==> src/rtl/serial_chunk_adder_pkg.sv <==
// Shared types and parameter derivations for the chunk-serial adder.
// Subtraction support is enabled by defining SERIAL_CHUNK_ADDER_SUB_EN.
package serial_chunk_adder_pkg;

  typedef logic [1:0] state_t;

  localparam state_t ST_IDLE = 2'd0;
  localparam state_t ST_RUN  = 2'd1;
  localparam state_t ST_DONE = 2'd2;

  // Guard against CHUNK=0 so an illegal configuration still elaborates far
  // enough to report the parameter error.
  function automatic int calc_nchunk(input int width, input int chunk);
    return (chunk < 1) ? 1 : width / chunk;
  endfunction

  function automatic int calc_cnt_w(input int nchunk);
    return (nchunk <= 1) ? 1 : $clog2(nchunk);
  endfunction

  function automatic bit params_ok(input int width, input int chunk);
    return (chunk >= 1) && (chunk <= width) && ((width % chunk) == 0);
  endfunction

endpackage

==> src/rtl/serial_chunk_adder_chunk_adder.sv <==
// CHUNK-bit ripple chain of full-adder cells; also reports the carry into
// its MSB so the parent can form signed overflow.
module chunk_adder #(
  parameter int CHUNK = 4
) (
  input  logic [CHUNK-1:0] a_i,
  input  logic [CHUNK-1:0] b_i,
  input  logic             c_i,
  output logic [CHUNK-1:0] s_o,
  output logic             c_o,
  output logic             c_msb_o
);

  always_comb begin
    logic carry;
    carry   = c_i;
    s_o     = '0;
    c_msb_o = 1'b0;
    for (int i = 0; i < CHUNK; i++) begin
      if (i == CHUNK - 1) c_msb_o = carry;
      s_o[i] = a_i[i] ^ b_i[i] ^ carry;
      carry  = (a_i[i] & b_i[i]) | (carry & (a_i[i] ^ b_i[i]));
    end
    c_o = carry;
  end

endmodule

==> src/rtl/serial_chunk_adder.sv <==
// Multi-cycle adder: WIDTH-bit operands summed CHUNK bits per clock, LSB first.
// Define SERIAL_CHUNK_ADDER_SUB_EN to add the sub port (a - b).
module serial_chunk_adder
  import serial_chunk_adder_pkg::*;
#(
  parameter int WIDTH = 32,
  parameter int CHUNK = 4
) (
  input  logic             clk,
  input  logic             reset,
  input  logic             in_valid,
  output logic             in_ready,
  input  logic [WIDTH-1:0] a,
  input  logic [WIDTH-1:0] b,
  input  logic             carryin,
`ifdef SERIAL_CHUNK_ADDER_SUB_EN
  input  logic             sub,
`endif
  output logic             out_valid,
  input  logic             out_ready,
  output logic [WIDTH-1:0] sum,
  output logic             carryout,
  output logic             overflow,
  output state_t           state_dbg
);

  localparam int NCHUNK = calc_nchunk(WIDTH, CHUNK);
  localparam int CNT_W  = calc_cnt_w(NCHUNK);

  if (!params_ok(WIDTH, CHUNK)) begin : g_bad_params
    $error("serial_chunk_adder: CHUNK must divide WIDTH and lie in 1..WIDTH");
  end

  // Handshakes: a transfer happens on a rising edge where valid and ready
  // are both high. in_ready/out_valid decode registered state only.
  state_t             state_q, state_d;
  logic [WIDTH-1:0]   a_q, a_d, b_q, b_d;
  logic [WIDTH-1:0]   acc_q, acc_d, sum_q, sum_d;
  logic               c_q, c_d, cout_q, cout_d, ovf_q, ovf_d;
  logic [CNT_W-1:0]   cnt_q, cnt_d;

  logic [WIDTH-1:0]   b_eff;
  logic               c_eff;
  logic [CHUNK-1:0]   ch_s;
  logic               ch_co, ch_cmsb;
  logic [WIDTH-1:0]   acc_shift;

`ifdef SERIAL_CHUNK_ADDER_SUB_EN
  assign b_eff = sub ? ~b : b;
  assign c_eff = sub ? 1'b1 : carryin;
`else
  assign b_eff = b;
  assign c_eff = carryin;
`endif

  chunk_adder #(.CHUNK(CHUNK)) u_chunk (
    .a_i     (a_q[CHUNK-1:0]),
    .b_i     (b_q[CHUNK-1:0]),
    .c_i     (c_q),
    .s_o     (ch_s),
    .c_o     (ch_co),
    .c_msb_o (ch_cmsb)
  );

  // Working sum shifts in from the top; the visible sum only changes at the
  // final chunk so it holds the previous result during RUN.
  assign acc_shift = (acc_q >> CHUNK) | (WIDTH'(ch_s) << (WIDTH - CHUNK));

  always_comb begin
    state_d = state_q;
    a_d     = a_q;
    b_d     = b_q;
    c_d     = c_q;
    acc_d   = acc_q;
    sum_d   = sum_q;
    cout_d  = cout_q;
    ovf_d   = ovf_q;
    cnt_d   = cnt_q;
    case (state_q)
      ST_IDLE: begin
        if (in_valid) begin
          a_d     = a;
          b_d     = b_eff;
          c_d     = c_eff;
          cnt_d   = '0;
          state_d = ST_RUN;
        end
      end
      ST_RUN: begin
        a_d   = a_q >> CHUNK;
        b_d   = b_q >> CHUNK;
        c_d   = ch_co;
        acc_d = acc_shift;
        cnt_d = cnt_q + CNT_W'(1);
        if (cnt_q == CNT_W'(NCHUNK - 1)) begin
          sum_d   = acc_shift;
          cout_d  = ch_co;
          ovf_d   = ch_co ^ ch_cmsb;
          state_d = ST_DONE;
        end
      end
      ST_DONE: begin
        if (out_ready) state_d = ST_IDLE;
      end
      default: state_d = ST_IDLE;
    endcase
  end

  always_ff @(posedge clk) begin
    if (reset) begin
      state_q <= ST_IDLE;
      a_q     <= '0;
      b_q     <= '0;
      c_q     <= 1'b0;
      acc_q   <= '0;
      sum_q   <= '0;
      cout_q  <= 1'b0;
      ovf_q   <= 1'b0;
      cnt_q   <= '0;
    end else begin
      state_q <= state_d;
      a_q     <= a_d;
      b_q     <= b_d;
      c_q     <= c_d;
      acc_q   <= acc_d;
      sum_q   <= sum_d;
      cout_q  <= cout_d;
      ovf_q   <= ovf_d;
      cnt_q   <= cnt_d;
    end
  end

  assign in_ready  = (state_q == ST_IDLE);
  assign out_valid = (state_q == ST_DONE);
  assign sum       = sum_q;
  assign carryout  = cout_q;
  assign overflow  = ovf_q;
  assign state_dbg = state_q;

endmodule

==> config.mk <==
export PLATFORM = asap7
export DESIGN_NAME = serial_chunk_adder
export DESIGN_NICKNAME = d
export VERILOG_FILES = /design/src/rtl/serial_chunk_adder_pkg.sv /design/src/rtl/serial_chunk_adder_chunk_adder.sv /design/src/rtl/serial_chunk_adder.sv
export SDC_FILE = /design/constraint.sdc
export NUM_CORES = 1
export LEC_CHECK = 0
export BUFFER_PORTS_ARGS = -buffer_cell BUFx2_ASAP7_75t_R
export CELL_PAD_IN_SITES_DETAIL_PLACEMENT = 0
export CELL_PAD_IN_SITES_GLOBAL_PLACEMENT = 2
export CORE_UTILIZATION = 41
export CORNER = BC
export CTS_CLUSTER_SIZE = 14
export DETAILED_ROUTE_END_ITERATION = 16
export PLACE_DENSITY_LB_ADDON = 0.1
export SLEW_MARGIN = 15
export SYNTH_ARGS = -nofsm -noshare
export SYNTH_HDL_FRONTEND = slang
export SYNTH_SLANG_ARGS = --single-unit
export TNS_END_PERCENT = 10
==> constraint.sdc <==
# times in ps, capacitances in fF
create_clock -name clk -period 430 [get_ports clk]
set_input_delay 21.5 -clock clk [delete_from_list [all_inputs] [get_ports clk]]
set_output_delay 21.5 -clock clk [all_outputs]
set_load 5 [all_outputs]
==> results.yml, run 1 <==
drt:
  drt-initial-drc-count: 280
  viasPerCell: 6.47
  wl_per_cell_um: 1.82
  drtPass1Iterations: 4
  routed-via-count: 6139
  drcViolationCount: 0
  ant_nets: 0
  drt_wl_total_um: 1730
clock_tree:
  cts_resized: 0
  cts_tree: "done"
  root_buffer: "BUFx4"
  htreeDepth: 4
  clock_sinks: 132
  cts_made_buffers: 17
  postCtsHoldBufs: 140
  cts_buffer_depth: 2
  clock_latency_ps: 61
  clkTransAtPathRegs_ps: 12
  post-cts-setup-buffers: 0
timing:
  fmax_mhz: 3340
  setup_violations: 0
  finalSetupTns_ps: 0
  slew_headroom: 0.468
  rsz0062_at_grt: "false"
  hold_violations: 0
  timing.final.crit_share: 0.697
  clock_skew_ps: 3.67
  fin_crit_ps: 300
  finalMaxSlewViolations: 0
  tightestPinTransition_ps: 170
power:
  p_int_w: 0.000953
  leakage_nw: 65.0
  p_sw_w: 0.000310
  clock_power_share: 0.449
  switching_share: 0.245
  ir_worst_vdd_uv: 3020
  p_comb_frac: 0.141
  power_density_mw_per_mm2: 11500
  seq_power_share: 0.411
setup_path:
  arrival_ps: 353
  worstPathRequired_ps: 483
  worstSetupPathType: "reg -> reg"
  start_kind: "register"
  timing.critical_path.mode_cell: "BUFx2"
  crit_fanout: 28
  r2r_cells: 7
  critPathSlowestCell: "OAI21x1"
  crit_chain: "INVx3 -> OAI21x1 -> BUFx6f -> AO32x1 -> BUFx2 -> AND2x2 -> BUFx2"
  worst_path_largest_cell_delay_ps: 78
  end_kind: "register"
placement:
  hpwl_um: 1130
  gp_congestion: 0.546
  portBuffers: 106
die:
  dieArea_sq_um: 274
  core.rowCount: 53
  core_area_sq_um: 207
  die_h_um: 16.5
  io_pins: 107
  initial_utilization: 0.419
  die_w_um: 16.5
finish:
  final_common_cell: "BUFx2"
  final_cell_mix: "247 x BUFx2, 132 x DFFHQNx1, 93 x NAND2x1"
  final_nets: 904
  diodes: 0
  drive_gt1_frac: 0.503
  syn2layout_area_growth_pct: 26.9
  fillers: 1088
  finish.utilization: 0.532
logic_synthesis:
  ys_ff_latch: 132
  ys_top_cells_by_area: "DFFHQNx1 44%, AOI221x1 13%, NAND2x1 9.4%"
  ys_seq_area_frac: 0.444
  yosys.area.top_type_share: 0.444
  yosysTopAreaCell: "DFFHQNx1"
  yosys_warnings: 1
  netlist_area_sq_um: 86.8
  syn_nets: 686
  postSynthCellCount: 613
  yosysUniqueCellTypes: 28
  avgSynthCellArea_sq_um: 0.142
run:
  maxCapViolCount: 0
global_route:
  grt_pass1_wl_um: 2880
  grt-ovfl-total: 0
  grt_max_degree: 71
  grt_usage: 0.0793
  grt_pass1_vias: 6168
hold_path:
  hold_class: "in -> reg"
  min_path_cells: 3
run_status:
  status: "complete, no violations"
-- stage by stage --
step	cells	area, sq um	hold WS [ps]	setup WS (ps)	power [W]
floorplan	613	86.8	29.7	183	0.000653
global placement	778	93.9	35.8	161	0.000682
detailed placement	778	93.9	35.9	159	0.000682
CTS	949	110	0.712	142	0.00127
global route	949	110	0.649	121	0.00129
finish	949	110	3.05	130	0.00126
-- worst max-delay path: cells and delay by family (launching register included) --
family	cells	cell delay [ps]
flops	1	63
buf+inv	4	97
simple gates	1	13
compound gates	2	101
-- cell type report --
class / instances / area [sq um] / area share
clock buffers: 25 / 5.37 / 0.0487
clock inverters: 6 / 0.598 / 0.00543
inverters: 87 / 3.85 / 0.0350
multi-input cells: 338 / 39.9 / 0.362
flip-flops and latches: 132 / 38.5 / 0.350
well taps: 106 / 3.09 / 0.0281
repair buffers: 255 / 18.8 / 0.171
-- worst paths after layout --
path	from	end	slack, ps
max	state_dbg[0]	b_q[31]	130
min	in_valid	b_q[29]	3
max reg2reg	state_dbg[0]	b_q[31]	130
min reg2reg	cnt_q[2]	cnt_q[2]	37
-- routing by layer --
layer | routed length (um) | vias to the layer above | global-route usage
M7 | 0 | - | 0
M6 | 0 | 0 | 0
M5 | 79 | 2 | 0.0297
M4 | 93 | 70 | 0.0259
M3 | 856 | 223 | 0.160
M2 | 698 | 3292 | 0.171
M1 | - | 2552 | -
-- registers in the layout (all words and copies together), names as in the netlist --
| register | count |
|---|---|
| state_dbg | 2 |
| c_q | 1 |
| carryout | 1 |
| sum | 32 |
| cnt_q | 3 |
| acc_q | 28 |
| overflow | 1 |
| b_q | 32 |
| a_q | 32 |
-- power by group through the flow --
stage               Sequential [W]  Clock, W  Combinational (W)
CTS                       0.000519  0.000571           0.000178
detailed placement        0.000532         0           0.000150
finish                    0.000519  0.000567           0.000178
floorplan                 0.000528         0           0.000125
global route              0.000520  0.000587           0.000187
global placement          0.000532         0           0.000149
-- synth_stat cells (all sizes together) --
cell / n
AND2: 10
AND3: 3
AND4: 1
AO21: 24
AO32: 8
AOI21: 3
AOI211: 1
AOI221: 55
BUF: 56
DFFHQN: 132
FA: 4
INV: 87
NAND2: 94
NOR2: 2
OA21: 59
OA211: 63
OAI21: 3
OR2: 1
OR3: 5
OR4: 1
XOR2: 1
-- cell families after synthesis --
group | count (synthesis) | share of synthesized area
adder cells (fa/ha/maj) | 4 | 0.00941
AO/OA/AOI/OAI | 216 | 0.329
AND/OR/NAND/NOR | 117 | 0.120
buffers and inverters | 143 | 0.0970
flip-flops | 132 | 0.444
XOR/XNOR | 1 | 0.00185
No activity file was read; power rests on OpenSTA's default activity.
==> inputs of run 2 (changes only) <==
- ABC_AREA: unset -> 1
- CORE_UTILIZATION: 41 -> 38
- clock period: 430 -> 302 ps (I/O delays scaled with it)
==> results.yml, run 2 <==
global_route:
  grt_usage: 0.0736
  grt_pass1_wl_um: 3360
  grt-ovfl-total: 0
  grt_pass1_vias: 7605
  grt_max_degree: 49
setup_path:
  start_kind: "register"
  arrival_ps: 256
  crit_fanout: 47
  worstSetupPathType: "reg -> out"
  worstPathRequired_ps: 287
  end_kind: "output pin"
die:
  die_w_um: 18.6
  core_area_sq_um: 272
  core.rowCount: 61
  dieArea_sq_um: 345
  die_h_um: 18.6
  io_pins: 107
  initial_utilization: 0.383
logic_synthesis:
  yosysTopAreaCell: "DFFHQNx1"
  netlist_area_sq_um: 104
  yosysMostFrequentCell: "INVx1"
  yosys_warnings: 1
  ys_top_cells_by_area: "DFFHQNx1 37%, AOI21x1 15%, AOI211x1 9.6%"
  ys_ff_latch: 132
  avgSynthCellArea_sq_um: 0.124
  synth_commonest_cells: "201 x INVx1, 132 x DFFHQNx1, 130 x AOI21x1"
  syn_nets: 914
  yosysUniqueCellTypes: 20
  ys_async_sr_fraction: 0
  postSynthCellCount: 841
  yosys.area.top_type_share: 0.369
  ys_seq_area_frac: 0.369
  synthFlopType: "DFFHQNx1"
run_status:
  status: "complete, no violations"
drt:
  drt_wl_total_um: 1970
  viasPerCell: 5.90
  wl_per_cell_um: 1.62
  drt-initial-drc-count: 103
  ant_nets: 0
  drtPass1Iterations: 4
  routed-via-count: 7155
  drcViolationCount: 0
timing:
  finalMaxSlewViolations: 0
  fmax_mhz: 3690
  rsz0062_at_grt: "false"
  finalSetupTns_ps: 0
  hold_violations: 0
  timing.final.crit_share: 0.898
  tightestPinTransition_ps: 133
  clock_skew_ps: 4.37
  fin_crit_ps: 271
  slew_headroom: 0.584
  setup_violations: 0
finish:
  final_common_cell: "BUFx2"
  final_cell_count_no_fill: 1213
  finish.utilization: 0.477
  syn2layout_area_growth_pct: 24.5
  drive_gt1_frac: 0.300
  diodes: 0
  final_nets: 1151
  final_cell_mix: "267 x BUFx2, 201 x INVx1, 131 x DFFHQNx1"
clock_tree:
  clkTransAtPathRegs_ps: 12
  post-cts-setup-buffers: 0
  cts_tree: "done"
  root_buffer: "BUFx4"
  cts_buffer_depth: 2
  clock_sinks: 132
  cts_made_buffers: 17
  clock_latency_ps: 62
  htreeDepth: 4
run:
  maxCapViolCount: 0
placement:
  portBuffers: 106
  gp_congestion: 0.514
  dp_cells: 1021
  hpwl_um: 1320
power:
  power_density_mw_per_mm2: 14100
  leakage_nw: 68.3
  ir_worst_vdd_uv: 5030
hold_path:
  hold_class: "in -> reg"
run 2: critical path, cell delays in order, from the launching register on:
cell,delay (ps)
DFFHQNx2,77
BUFx6f,43
NOR2x1,26
BUFx2,26
run 2: logic make-up (layout without fill, tap and decap cells):
group	count (synthesis)	after routing	share of synthesized area
DFF	132	132	0.369
adders and majority gates	4	4	0.00783
and+or+nand+nor	123	123	0.128
xor gates and xnor gates	1	1	0.00154
AOI/OAI and AO/OA	311	311	0.355
buffers and inverters	270	520	0.138
run 2: timing repair:
action / in CTS / in global routing
resized for setup: 0 / 0
endpoints found under the setup margin: 0 / 0
endpoints found under the hold margin: 67 / 2
hold buffers: 158 / 2
run 2: area by class of cell:
cell class | count | area (sq um)
Multi-Input combinational cell | 439 | 51.6
Fill cell | 1513 | 142
Sequential cell | 132 | 38.5
Clock buffer | 21 | 4.39
Tap cell | 122 | 3.56
Inverter | 203 | 8.94
Timing Repair Buffer | 285 | 21.5
Clock inverter | 11 | 1.28
run 2: final timing paths:
kind	from	endpoint	slack, ps	depth (start not counted)
worst max-delay path	state_dbg[1]	out_valid	31	3
worst min-delay path	b[27]	b_q[27]	1	7
worst max register to register	b_q[0]	sum[31]	60	11
worst min register to register	acc_q[12]	acc_q[8]	36	1
run 2: routing by layer:
| layer | up-vias | routed length [um] | GRT usage |
|---|---|---|---|
| M2 | 3737 | 801 | 0.155 |
| M6 | 0 | 0 | 0 |
| M5 | 0 | 60 | 0.0201 |
| M7 | - | 0 | 0 |
| M3 | 213 | 1010 | 0.161 |
| M4 | 72 | 99 | 0.0206 |
| M1 | 3133 | - | - |
run 2: stage by stage:
step | worst slack, ps | hold slack (ps) | cell area [sq um] | power [W]
final | 30.9 | 1.15 | 130 | 0.00183
after CTS | 39.7 | 0.181 | 130 | 0.00185
after floorplan | 72.9 | 19.9 | 104 | 0.00102
after global placement | 67.5 | 32.8 | 112 | 0.00106
after global routing | 29.4 | 0.196 | 130 | 0.00189
after detailed placement | 62.2 | 33.2 | 112 | 0.00106
run 2: power by group:
part / switching (W) / internal [W]
Sequential: 0.0000308 / 0.000717
Combinational: 0.000197 / 0.000143
Clock: 0.000309 / 0.000435
Total: 0.000537 / 0.00129
==> inputs of run 3 (changes only) <==
- CORE_UTILIZATION: 38 -> 31
==> results.yml, run 3 (synthesis results as in run 2) <==
run_status:
  status: "complete, no violations"
die:
  core_area_sq_um: 331
  die_w_um: 20.3
  dieArea_sq_um: 414
  die_h_um: 20.3
  core.rowCount: 67
  initial_utilization: 0.315
  io_pins: 107
drt:
  drcViolationCount: 0
  ant_nets: 0
  wl_m4_um: 97
  viasPerCell: 5.93
  routed-via-count: 7263
  m2Wirelength_um: 869
  drtPass1Iterations: 2
  drt-initial-drc-count: 78
  m3WireLength_um: 1040
  wl_per_cell_um: 1.69
  drt_wl_total_um: 2070
global_route:
  grt-ovfl-total: 0
  grt_max_degree: 95
  grt_pass1_wl_um: 3470
  grt_usage: 0.0642
  grt_pass1_vias: 7452
clock_tree:
  htreeDepth: 4
  clkTransAtPathRegs_ps: 14
  post-cts-setup-buffers: 0
  clock_latency_ps: 62
  cts_made_buffers: 17
  root_buffer: "BUFx4"
  cts_tree: "done"
  clock_sinks: 132
  cts_buffer_depth: 2
timing:
  finalMaxSlewViolations: 0
  fmax_mhz: 3480
  setup_violations: 0
  slew_headroom: 0.409
  hold_violations: 0
  timing.final.crit_share: 0.951
  clock_skew_ps: 3.97
  hold_ws_ps: 1.80
  finalSetupTns_ps: 0
  tightestPinTransition_ps: 189
  rsz0062_at_grt: "false"
  fin_crit_ps: 287
finish:
  final_common_cell: "BUFx2"
  fillers: 1705
  multi_input_area_sq_um: 51.6
  seqCellArea_sq_um: 38.5
  final_cell_mix: "269 x BUFx2, 201 x INVx1, 131 x DFFHQNx1"
  syn2layout_area_growth_pct: 24.7
  drive_gt1_frac: 0.299
  final_nets: 1151
  diodes: 0
  design_area_sq_um: 130
hold_path:
  hold_class: "in -> reg"
setup_path:
  worstSetupPathType: "reg -> out"
  r2r_cells: 11
  crit_fanout: 40
  crit_chain: "INVx3 -> BUFx4f -> NOR2x1 -> BUFx2"
  arrival_ps: 272
  critPathSlowestCell: "DFFHQNx1"
  start_kind: "register"
  rr_endpoint: "sum[31]"
  worst_path_largest_cell_delay_ps: 53
  crit_path_end: "out_valid"
  end_kind: "output pin"
  rr_startpoint: "b_q[0]"
  r2r_slack_ps: 60
  worstPathRequired_ps: 287
  crit_path_start: "state_dbg[0]"
power:
  ir_worst_vdd_uv: 4140
  leakage_nw: 68.6
  power_density_mw_per_mm2: 14300
placement:
  portBuffers: 106
  post_dp_cell_area_sq_um: 113
  gp_congestion: 0.519
  hpwl_um: 1370
run:
  maxCapViolCount: 0
-- run 3: cell types whose count changed in the layout (fill, tap and decap cells not counted) --
cell | before | now
INVx3 | 5 | 6
BUFx3 | 12 | 9
BUFx4f | 0 | 1
BUFx2 | 267 | 269
BUFx12 | 0 | 2
CKINVDCx5p33 | 1 | 0
INVx5 | 5 | 2
-- run 3: power breakdown --
group | internal (W) | leakage [nW] | total [W] | switching (W)
Combinational | 0.000145 | 41.9 | 0.000342 | 0.000197
Sequential | 0.000717 | 21.5 | 0.000748 | 0.0000305
Clock | 0.000470 | 5.22 | 0.000769 | 0.000299
Total | 0.00133 | 68.6 | 0.00186 | 0.000527
-- run 3: area by class of cell --
cell class,instances,share of cell area
sequential,132,0.296
multi-input combinational,439,0.397
timing repair buffer,285,0.166
tap,134,0.0300
clock buffer,23,0.0373
inverter,203,0.0687
clock inverter,8,0.00561
-- run 3: worst min-delay path by stage --
stage          start  endpoint  slack [ps]  cells past startpoint
2_1_floorplan  a[28]   a_q[28]          20                      2
3_3_place_gp   b[31]   b_q[31]          33                      3
3_5_place_dp   b[29]   b_q[29]          34                      3
4_1_cts        a[15]   a_q[15]        0.01                      7
5_1_grt        a[11]   a_q[11]         0.4                      7
6_report       a[13]   a_q[13]           2                      7
-- run 3: metal layers --
metal,share of wire,GRT usage
M6,0,0
M3,0.50,0.136
M2,0.42,0.140
M4,0.047,0.0176
M5,0.033,0.0184
M7,0,0
-- run 3: what timing repair did --
item,in CTS,in global routing
setup endpoints to repair,0,1
hold buffers,159,3
resized for setup,0,2
endpoints found under the hold margin,66,3
-- run 3: metrics by stage --
step           std cells   util  power (W)  setup WS, ps
6_report            1224  0.393    0.00186          14.8
5_1_grt             1224  0.393    0.00191          4.25
4_1_cts             1221  0.392    0.00187          1.24
3_5_place_dp        1031  0.340    0.00107          59.5
3_3_place_gp        1031  0.340    0.00107          63.5
2_1_floorplan        841      -    0.00102          72.9
-- run 3: worst max-delay path, delay by kind of cell (launching register included) --
family	cells	cell delay, ps
DFF	1	53
and+or+nand+nor	1	22
buffers and inverters	3	114
